File: src/rtl/data_store_fifo.sv
// rtl/data_store_fifo.sv - committed-store buffer draining byte/half/word stores to memory
module data_store_fifo #(
    parameter int DEPTH = 4
) (
    input  logic                     clk,
    input  logic                     reset,
    input  logic [31:0]              datafifo_addr_in,
    input  logic [31:0]              datafifo_val_in,
    input  logic [1:0]               datafifo_size_in,
    input  logic                     datafifo_valid_in,
    output logic                     datafifo_full,
    output logic [31:0]              mem_wr_addr,
    output logic [31:0]              mem_wr_data,
    output logic [3:0]               mem_wr_strb,
    output logic                     mem_wr_valid,
    input  logic                     mem_wr_ready,
    input  logic                     mem_wr_access_fault,
    output logic                     store_fault_valid,
    output logic [31:0]              store_fault_addr,
    input  logic [31:0]              lookup_addr,
    output logic                     lookup_hit,
    output logic                     empty,
    output logic [$clog2(DEPTH):0]   count,
    output logic                     overflow_err
);
    localparam int PW = $clog2(DEPTH);
    localparam int CW = PW + 1;
    localparam logic [CW-1:0] FULL_CNT = CW'(DEPTH);
    localparam logic [PW-1:0] PTR_ONE  = PW'(1);

    logic [31:0] addr_mem [DEPTH];
    logic [31:0] val_mem  [DEPTH];
    logic [1:0]  size_mem [DEPTH];

    logic [PW-1:0] head, tail;
    logic          push, pop;
    logic [31:0]   h_addr, h_val;
    logic [1:0]    h_size;
    logic          unused_lookup_low;

    assign unused_lookup_low = ^lookup_addr[1:0];

    // Status comes from the registered count only, keeping full/empty off the input paths.
    assign datafifo_full = (count == FULL_CNT);
    assign empty         = (count == '0);
    assign mem_wr_valid  = !empty;
    assign push          = datafifo_valid_in && !datafifo_full;
    assign pop           = mem_wr_valid && mem_wr_ready;

    always_ff @(posedge clk) begin
        if (push) begin
            addr_mem[tail] <= datafifo_addr_in;
            val_mem[tail]  <= datafifo_val_in;
            size_mem[tail] <= datafifo_size_in;
        end
    end

    always_ff @(posedge clk or negedge reset) begin
        if (!reset) begin
            head         <= '0;
            tail         <= '0;
            count        <= '0;
            overflow_err <= 1'b0;
        end else begin
            if (push) tail <= tail + PTR_ONE;
            if (pop)  head <= head + PTR_ONE;
            if (push && !pop)
                count <= count + CW'(1);
            else if (pop && !push)
                count <= count - CW'(1);
            if (datafifo_valid_in && datafifo_full)
                overflow_err <= 1'b1;
        end
    end

    always_ff @(posedge clk or negedge reset) begin
        if (!reset) begin
            store_fault_valid <= 1'b0;
            store_fault_addr  <= '0;
        end else begin
            store_fault_valid <= pop && mem_wr_access_fault;
            if (pop && mem_wr_access_fault)
                store_fault_addr <= h_addr;
        end
    end

    assign h_addr = addr_mem[head];
    assign h_val  = val_mem[head];
    assign h_size = size_mem[head];
    assign mem_wr_addr = {h_addr[31:2], 2'b00};

    // Lane steering: narrow stores are replicated so memory picks lanes by strobe alone.
    always_comb begin
        mem_wr_strb = 4'b0000;
        mem_wr_data = h_val;
        case (h_size)
            2'd0: begin
                mem_wr_strb = 4'b0001 << h_addr[1:0];
                mem_wr_data = {4{h_val[7:0]}};
            end
            2'd1: begin
                mem_wr_strb = 4'b0011 << {h_addr[1], 1'b0};
                mem_wr_data = {2{h_val[15:0]}};
            end
            2'd2: mem_wr_strb = 4'b1111;
            default: mem_wr_strb = 4'b0000;
        endcase
    end

    // An entry is occupied when its distance from head is below count.
    always_comb begin
        logic [PW-1:0] off;
        lookup_hit = 1'b0;
        off        = '0;
        for (int i = 0; i < DEPTH; i++) begin
            off = PW'(i) - head;
            if (({1'b0, off} < count) && (addr_mem[i][31:2] == lookup_addr[31:2]))
                lookup_hit = 1'b1;
        end
    end
endmodule

File: config.mk
export PLATFORM = ihp-sg13g2
export DESIGN_NAME = data_store_fifo
export DESIGN_NICKNAME = d
export VERILOG_FILES = /design/src/rtl/data_store_fifo.sv
export SDC_FILE = /design/constraint.sdc
export NUM_CORES = 1
export LEC_CHECK = 0
export ABC_AREA = 0
export BUFFER_PORTS_ARGS = -buffer_cell sg13g2_buf_4
export CAP_MARGIN = 10
export CELL_PAD_IN_SITES_DETAIL_PLACEMENT = 0
export CELL_PAD_IN_SITES_GLOBAL_PLACEMENT = 1
export CORE_MARGIN = 20
export CORE_UTILIZATION = 45
export DETAILED_ROUTE_END_ITERATION = 8
export GPL_TIMING_DRIVEN = 0
export HOLD_SLACK_MARGIN = 0.08
export PLACE_DENSITY = 0.85
export SLEW_MARGIN = 20
export SYNTH_ARGS = -nofsm -noshare
export SYNTH_HDL_FRONTEND = slang
export SYNTH_SLANG_ARGS = --single-unit
File: constraint.sdc
create_clock -name clk -period 1.6 [get_ports clk]
set_clock_uncertainty 0.15 [all_clocks]
set_input_delay 0.16 -clock clk [delete_from_list [all_inputs] [get_ports clk]]
set_output_delay 0.16 -clock clk [all_outputs]
set_load 0.1 [all_outputs]
* Word level (Yosys, flattened, before mapping) *
Memory sizes are Yosys's and may differ from the RTL's.
Cells that the tools add are included.

word-level totals
  input port bits = 103
  bits in registers = 41
  memory bits (writable) = 264
  memories kept = 3
  output and inout bits = 109

operators by class
  order comparisons = 4
  $add $sub $neg = 8
  reduce and logical (&&, ||, !) cells = 17
  shift-type cells = 2
  equality and inequality tests = 7
  muxes and demuxes = 10

memory list
  name      depth  bits a word  rd ports  clocked after memory_dff  wr ports  RTL line  RTL
  addr_mem  4      32           5         0                         1         31        logic [31:0] addr_mem [DEPTH];
  val_mem   4      32           1         0                         1         32        logic [31:0] val_mem [DEPTH];
  size_mem  4      2            1         0                         1         33        logic [1:0] size_mem [DEPTH];

operators with widths
  kind                 count
  $eq 30x30->1         4
  $pmux 32 s2          1
  $lt 2x3->1           4
  $pmux 4 s3           1
  $logic_and 1x1->1    10
  $mux 1               6
  $mux 3               2
  $add 2x1->2 const B  2
  $logic_not 1->1      4
  $shl 1x2->4 const A  1
  $shl 2x2->4 const A  1
  $sub 1x2->2 const A  2
  $sub 2x2->2 const A  2
  $add 3x1->3 const B  1
  $eq 3x3->1 const B   1
  $logic_not 3->1      1
  $sub 3x1->3 const B  1
  $eq 2x1->1 const B   1
  $eq 2x2->1 const B   1
  $logic_not 2->1      1
  $reduce_bool 2->1    1

* Depth between registers and ports, before layout *
Gate-level depths: netlist of run 1.

  depth after elaboration = 7
  mapped depth = 9
  gate-level depth less buffers = 5

* Worst setup path after synthesis of run 1 *
OpenSTA, ideal clock, no wires.

  path kind = register to output
  start = reg head[0]
  end = out mem_wr_data[28]
  data arrival time = 1873 ps
  setup slack = -583 ps
  cell stages (with the launch flop) = 7
  cell sequence = dfrbpq_1 > buf_8 > buf_4 > mux4_1 > nor2b_1 > a21oi_1 > o21ai_1

on the way
  word-level cells in the longest chain between the ends = 3
  elaborated cells on any way between the ends = 5
  those cells by class = eq/ne (1); mux (1); reduce/logical (1); memory (2)

ends and longest elaborated chain
  element                                        RTL line  RTL
  start, declared                                35        logic [PW-1:0] head, tail;
  start signal, assigned                         66        if (pop) head <= head + PTR_ONE;
  $mem_v2 4x2                                    --
  $eq 2x1->1 or $logic_not 2->1 (tied branches)  96        case (h_size)
  $pmux 32 s2 *                                  96
  end, declared                                  13        output logic [31:0] mem_wr_data,

Every way passes the cells marked *; elsewhere a longest branch is shown, timed or not.

* Worst setup path after layout of run 1 *
  start = reg head[0]
  end = out mem_wr_strb[0]

on the way
  word-level cells in the longest chain between the ends = 3
  elaborated cells on any way between the ends = 8
  those cells by class = eq/ne (2); shift (2); mux (1); reduce/logical (1); memory (2)

ends and longest elaborated chain
  element                                      RTL line  RTL
  $mem_v2 4x32 or $mem_v2 4x2 (tied branches)  --
  $shl 2x2->4, or another cell as far along    102       mem_wr_strb = 4'b0011 << {h_addr[1], 1'b0};
  $pmux 4 s3 *                                 96
  end, declared                                14        output logic [3:0] mem_wr_strb,

Marked as above.

==> results of run 1 <==
==> worst max-delay path: cells and delay by family (launching register included) <==
family / cells / cell delay, ns
buffers and inverters: 5 / 0.48
multiplexers: 1 / 0.27
flip-flops: 1 / 0.21
AND/OR/NAND/NOR: 2 / 0.21
AO/OA/AOI/OAI: 1 / 0.11
==> worst max-delay path by stage <==
| stage | start | endpoint | slack [ns] | depth (start not counted) |
|---|---|---|---|---|
| after floorplan | head[0]$_DFFE_PN0P_ | mem_wr_data[28] | -0.54 | 6 |
| after global placement | lookup_addr[8] | lookup_hit | -0.12 | 7 |
| after detailed placement | head[0]$_DFFE_PN0P_ | mem_wr_data[16] | -1.39 | 11 |
| after CTS | head[0]$_DFFE_PN0P_ | mem_wr_data[28] | -0.30 | 8 |
| after global routing | head[0]$_DFFE_PN0P_ | mem_wr_strb[0] | -0.41 | 9 |
| final | head[0]$_DFFE_PN0P_ | mem_wr_strb[0] | -0.30 | 9 |
==> timing repair <==
| item | 4_1_cts | 5_1_grt |
|---|---|---|
| endpoints found under the hold margin | 274 | 3 |
| pin swaps | 36 | 14 |
| hold buffers | 69 | 1 |
| gates resized for setup | 297 | 112 |
| setup buffers | 80 | 59 |
| setup endpoints to repair | 342 | 234 |
==> cells by family (layout without fill, tap and decap cells) <==
| kind of cell | count (synthesis) | count (layout) | share of synthesized area [%] |
|---|---|---|---|
| muxes | 378 | 378 | 29.57 |
| DFF | 305 | 305 | 54.04 |
| xor gates and xnor gates | 127 | 127 | 6.667 |
| and+or+nand+nor | 92 | 92 | 3.268 |
| AOI/OAI and AO/OA | 33 | 33 | 1.128 |
| buffers and inverters | 104 | 588 | 5.282 |
| other | 2 | 266 | 0.05249 |
==> layout make-up <==
type	count	area [um2]
Sequential cell	305	14950
Fill cell	2361	19130
Clock inverter	1	5.443
Inverter	10	67.13
Clock buffer	50	2072
Tie cell	266	1931
Buffer	65	1695
Timing Repair Buffer	462	8646
Multi-Input combinational cell	630	11420
==> registers in the layout, summed over array words and instances (netlist names) <==
signal             cells
tail                   2
head                   2
val_mem              128
size_mem               8
overflow_err           1
store_fault_valid      1
count                  3
addr_mem             128
store_fault_addr      32
==> cell usage after synthesis (2+ instances only) <==
cell type and number:
sg13g2_a21oi_1 14, sg13g2_mux4_1 66, sg13g2_xnor2_1 35, sg13g2_and2_1 3, sg13g2_buf_8 23, sg13g2_buf_2 18, sg13g2_nand2b_1 2, sg13g2_nand3b_1 3
sg13g2_a22oi_1 2, sg13g2_nor2b_1 9, sg13g2_nand3_1 3, sg13g2_nand2_1 16, sg13g2_nand4_1 12, sg13g2_xor2_1 92, sg13g2_nor4_1 22, sg13g2_dfrbpq_1 305
sg13g2_mux2_1 312, sg13g2_o21ai_1 15, sg13g2_inv_1 10, sg13g2_buf_4 12, sg13g2_buf_1 35, sg13g2_buf_16 6, sg13g2_nor3_1 7, sg13g2_nor2_1 7
==> metrics by stage <==
stage | hold slack [ns] | utilization, %
floorplan | 0.1070 | -
global route | 0.1698 | 68.07
detailed placement | 0.1592 | 55.38
finish | 0.1653 | 68.07
global placement | 0.1580 | 54.64
CTS | 0.1680 | 65.62
==> per-layer routing <==
layer   share of wire, %  GRT usage, %  vias up  routed length [um]
Metal5                 0             0        -                   0
Metal4               2.8        0.4378        0                1902
Metal3                44         16.70      192               29390
Metal2                53         24.50     4787               35920
Metal1                 -             -     5319                   -
==> summary by stage, run 1 <==
Timing
Setup violations remaining at the end of the flow were counted as ~180. At the pin with the least slew margin, the transition time is 0.4067 ns. The final critical-path required period is 1.897 ns.

The number of max-fanout violations in the final report is 0. Summed over all failing endpoints, the final setup total negative slack is -16.42 ns. The headroom to the max-slew limit is between 80% and 90%. The post-layout worst setup margin is -0.2974 ns. The count of endpoints failing hold in the final timing report is 0.

Timing would allow up to around 530 MHz. Setup repair after global routing could not meet its margin everywhere. The final period utilization is 118.6%. The number of pins exceeding their max-slew limit in the final report came to 0.

Clock tree
The clock sink count is 305. The source-to-sink clock delay at the later pin of the worst-skew pair is 0.31 ns. The clock tree from TritonCTS is done.

CTS built an H-tree with a depth of 3. The clock passes through at most 3 buffers. Clock tree synthesis selected as its root buffer the cell sg13g2_buf_8. The clock slew at the register clock pins of the worst setup and hold paths is 0.03 ns. The number of buffers added by the clock tree synthesis step is 48.

Die
The effective utilization at floorplan is 46.15%. The die boundary width is 287.9 um. Tap insertion was completed with 0 tapcells. The chip height is 287.9 um. The total area inside the core boundary comes to 59,920 um2.

The die outline area is 82,880 um2. For this design the top-level I/O count stands at 212. After floorplanning, the core was divided into 64 placement rows.

Synthesis
The flip-flop and latch count after synthesis is 305. The largest area contributor in the synthesized netlist is sg13g2_dfrbpq_1. Of the synthesized area, sequential elements account for 54.04%. Yosys attributes the largest share of cell area to sg13g2_dfrbpq_1 54%, sg13g2_mux2_1 20%, sg13g2_mux4_1 9.1%. Of the post-synthesis cell area, the dominant cell type holds 54.04%. The number of distinct library cells after synthesis is 36. The flip-flop cell with the highest count after synthesis is sg13g2_dfrbpq_1. The number of warnings printed during yosys synthesis is 1. Synthesis produced 1,041 cells. The synthesized area per cell is around 27 um2. The cell area after synthesis is 27,650 um2.

Place
The cell area after placement is 33,180 um2. The number of placed instances, taps included is 1,573. The worst slack after detailed placement is -1.386 ns. The total half-perimeter wirelength after legalization and detailed placement is between 40,000 and 50,000 um.

The final estimated routing congestion in global placement is 0.5247. Buffers placed on the I/O ports in this run total 207.

Min path
The worst min-delay path category is reg2reg. The number of cells on the worst hold path is 1. The worst hold path terminates at val_mem[1][30]$_DFFE_PP_.

The source of the worst hold timing path is val_mem[1][30]$_DFFE_PP_.

Setup path
For this run, the slowest stage of the critical path takes roughly 0.27 ns. The register-to-register path setup slack is -0.08 ns. The required time of the critical path is 1.29 ns. The kind of critical path is reg2out. The slowest stage of the critical path is the sg13g2_mux4_1 cell. Measured in cells, the most critical reg-to-reg path has a length of 14. The worst setup path is launched from a flip-flop. The signal arrival time at the worst endpoint is 1.59 ns. Walking the worst path, the cells encountered are buf_16, mux4_1, buf_2, buf_1, nand2b_2, nor2b_1, o21ai_1, inv_1, buf_8. The worst register-to-register path ends at addr_mem[1][26]$_DFFE_PP_. The capturing element type of the critical path is an output pin. Of all nets on the critical path, the largest fanout is 6. The worst register-to-register path begins at count[1]$_DFFE_PN0P_.

Detailed routing
In the routed design, unresolved DRC markers number 0. The count of nets left with antenna violations once routing finished came out at 0. The number of detailed-route iterations in the first pass is 4. The count of routing violations after the opening detailed-route iteration is 459. The total vias in the final route is 10,298. The via-per-instance ratio is roughly 5.8. After detailed routing, the average wire length per cell comes to 37.57 um. The sum of routed wire length over all layers is 67,210 um.

Cells and area
The post-route netlist has a little over a quarter of its cells at a drive strength greater than 1. The library cell used most frequently in the layout, excluding fill and tap cells, is sg13g2_mux2_1. In the layout the commonest cells are 303 x sg13g2_mux2_1, 298 x sg13g2_dfrbpq_1, 264 x sg13g2_tiehi.

The finished cells cover 40,790 um2. The number of antenna cells inserted is 0. The number of standard cells in the layout, taps in and fillers out is 1,789. After the last flow step, the layout net total stands at 1,891. The area added between synthesis and finish is 47.51%.

GRT
The initial antenna violation count is 0. The number of global-route vias before repair is 11,170. The first global-routing pass estimated 93,100 um of wire.

The sum of overflow across all layers after global routing is 0. The maximum number of pins on one net before global-route repair is 9. Across every metal layer, demand over resource in global routing totals 10.21%.

Job
The max-capacitance violation count is 0.

Run status
The flow ran to the end, but the final reports show violations. The final reports fail on negative setup slack.
Power of run 1 is not shown: default switching activity piles up to over one toggle a cycle in this logic, so the estimate is an artifact.
==> inputs of run 2 (changes only) <==
- BUFFER_PORTS_ARGS: -buffer_cell sg13g2_buf_4 -> not set
- DONT_BUFFER_PORTS: not set -> 1
- PLACE_DENSITY: 0.85 -> 0.81
- clock period: 1.6 -> 2.4 ns (I/O delays scaled with it)
==> summary by stage, run 2 (synthesis results as in run 1) <==
Clock tree
The source-to-sink clock delay at the later pin of the worst-skew pair is 0.31 ns (about the same). The maximum buffer depth of the clock tree came to 3 (unchanged). The H-tree level count is 3 (unchanged). The clock tree from TritonCTS is done. The clock slew at the register clock pins of the worst setup and hold paths is 0.03 ns (about the same). The number of buffers added by the clock tree synthesis step is 48 (unchanged). The clock sink count is 305 (unchanged).

The cell at the root of the clock tree is sg13g2_buf_8.

Min path
The number of cells on the worst hold path is 1 (unchanged). The tightest min-delay check is of the reg2reg type. The source of the worst hold timing path is val_mem[2][4]$_DFFE_PP_.

The path with the worst hold slack has its endpoint at val_mem[2][4]$_DFFE_PP_.

Setup path
The count of cells along the worst register-to-register path is 11 (-3). The register-to-register path setup slack was 0 ns (+0.08 ns). STA classifies the critical path endpoint as an output pin. The maximum fanout encountered on the critical timing path is 4 (-2). The worst flop-to-flop path endpoint is store_fault_addr[6]$_DFFE_PN0P_. Traced cell by cell, the critical path runs through buf_16, buf_16, nor3_2, nor3_2, nand4_1, nor4_1, or4_2.

Tracing the worst setup path back leads to its startpoint at count[0]$_DFFE_PN0P_. The signal arrival time at the worst endpoint came to 2.37 ns (+0.78 ns). The combined buffer and inverter count along the critical path is 2 (-3). The critical path startpoint category is a flip-flop. The delay of the slowest cell on the worst path was 0.82 ns (+0.55 ns).

The required time of the critical path is 2.01 ns (+0.72 ns). The largest delay contributor family on the critical path is simple AND/OR/NAND/NOR gates. The cell with the largest stage delay on the worst path is sg13g2_nor3_2.

The launch point of the worst reg-to-reg path is count[0]$_DFFE_PN0P_. The critical path in this run is classified as reg2out.

Place
The total half-perimeter wirelength after legalization and detailed placement is 47,650 um (-3.3%). The quantity of I/O buffers inserted on ports came to 0 (-100%). The final estimated routing congestion in global placement came to 0.5230 (-0.32%). The worst slack after detailed placement is -0.9251 ns (+0.4606 ns).

Timing
The final critical-path required period is 2.765 ns. The post-layout worst setup margin is -0.3649 ns (-0.06747 ns). The count of endpoints failing hold in the final timing report is 0 (unchanged). Setup repair after global routing could not meet its margin everywhere. The final period utilization is 115.2%. The number of pins exceeding their max-slew limit in the final report is 0 (unchanged). The slew of the pin with the lowest slew margin is 1.098 ns (+0.6911 ns). The headroom to the max-slew limit is 56.22% (-28 points). The count of final setup violators is 10 (-94%).

The number of max-fanout violations in the final report is 0 (unchanged). The total negative slack came to -2.894 ns (+13.52 ns). Timing would allow up to 361.7 MHz.

Die
The chip height came to 287.9 um (unchanged). The number of rows in the core area is 64 (unchanged). The number of top-level pins came to 212 (unchanged). The inserted tap cell count is 0 (unchanged).

The die boundary width is 287.9 um (unchanged). The core region area is 59,920 um2 (unchanged). The die outline area is 82,880 um2 (unchanged).

The effective utilization at floorplan is 46.15% (unchanged).

Detailed routing
The number of detailed-route iterations in the first pass was 4 (unchanged). The via-per-instance ratio is 6.112 (+6.2%). The count of antenna-violating nets left after detailed routing is 0 (unchanged). The number of design rule violations left after detail routing is 0 (unchanged). The count of routing violations after the opening detailed-route iteration is 413 (-10%). The total vias in the final route is 9,254 (-10%). The routed length per instance is 40.72 um (+8.4%). The sum of routed wire length over all layers is 61,650 um (-8.3%).

Cells and area
The library cell used most frequently in the layout, excluding fill and tap cells, is sg13g2_mux2_1. The area added between synthesis and finish is 23.92%. The number of antenna cells inserted came to 0 (unchanged).

In the layout the commonest cells are 305 x sg13g2_mux2_1, 300 x sg13g2_dfrbpq_1, 264 x sg13g2_tiehi. The layout net count is 1,616 (-15%). The fraction of layout cells with a size suffix above 1 is 14.13% (-12 points). The largest registers in the layout are addr_mem (128), val_mem (128), store_fault_addr (32).

Job
The max-capacitance violation count is 0 (unchanged).

Run status
The run finished, with violations left. The final reports fail on negative setup slack.

GRT
The sum of overflow across all layers after global routing was 0 (unchanged). The global-route usage over all layers is 9.562% (-0.65 points). The number of global-route vias before repair is 9,961 (-11%). The maximum number of pins on one net before global-route repair is 42 (+33).

The global-route wire length before repair is 86,710 um (-6.9%). The initial antenna violation count is 0 (unchanged).
-- run 2: layer usage --
| layer | wire [um] | vias to the layer above | global-route usage, % |
|---|---|---|---|
| Metal1 | - | 4748 | - |
| Metal2 | 32460 | 4384 | 23.14 |
| Metal3 | 28180 | 122 | 15.74 |
| Metal4 | 1015 | 0 | 0.08860 |
| Metal5 | 0 | - | 0 |
-- run 2: worst reg2reg max path, delay by kind of cell (launching register included) --
family / cells / stage delay (ns)
buf+inv: 7 / 0.66
mux: 1 / 0.15
flops: 1 / 0.32
simple gates: 3 / 0.99
-- run 2: what timing repair did --
item | CTS | global route
endpoints found under the hold margin | 314 | 0
resized for setup | 100 | 57
setup buffers | 22 | 17
pin swaps | 10 | 11
hold buffers | 70 | 0
endpoints found under the setup margin | 261 | 189
gates cloned | 0 | 0
-- run 2: metrics by stage --
stage,util [%],instances,hold WS [ns],instance area [um2]
after detailed placement,50.00,1359,0.1605,29960
after global routing,57.19,1514,0.1720,34270
after floorplan,-,1305,0.1486,29570
final,57.19,1514,0.1644,34270
after CTS,56.49,1501,0.1473,33850
after global placement,49.35,1305,0.1580,29570
-- run 2: cell type report --
class,count,area [um2]
clock inverter,1,5.443
fill,2908,25650
inverter,10,63.50
clock buffer,50,2072
buffer,92,1568
multi-input combinational,630,11320
timing repair buffer,160,2361
sequential,305,14950
tie,266,1931
-- run 2: worst max path at each step --
stage | endpoint | slack, ns | depth (start not counted)
after floorplan | mem_wr_data[28] | 0.14 | 6
after global routing | lookup_hit | -0.50 | 7
after detailed placement | mem_wr_data[28] | -0.93 | 8
after global placement | lookup_hit | -0.34 | 6
final | lookup_hit | -0.36 | 7
after CTS | mem_wr_data[28] | -0.49 | 8
Power of run 2 is left out for the same reason.
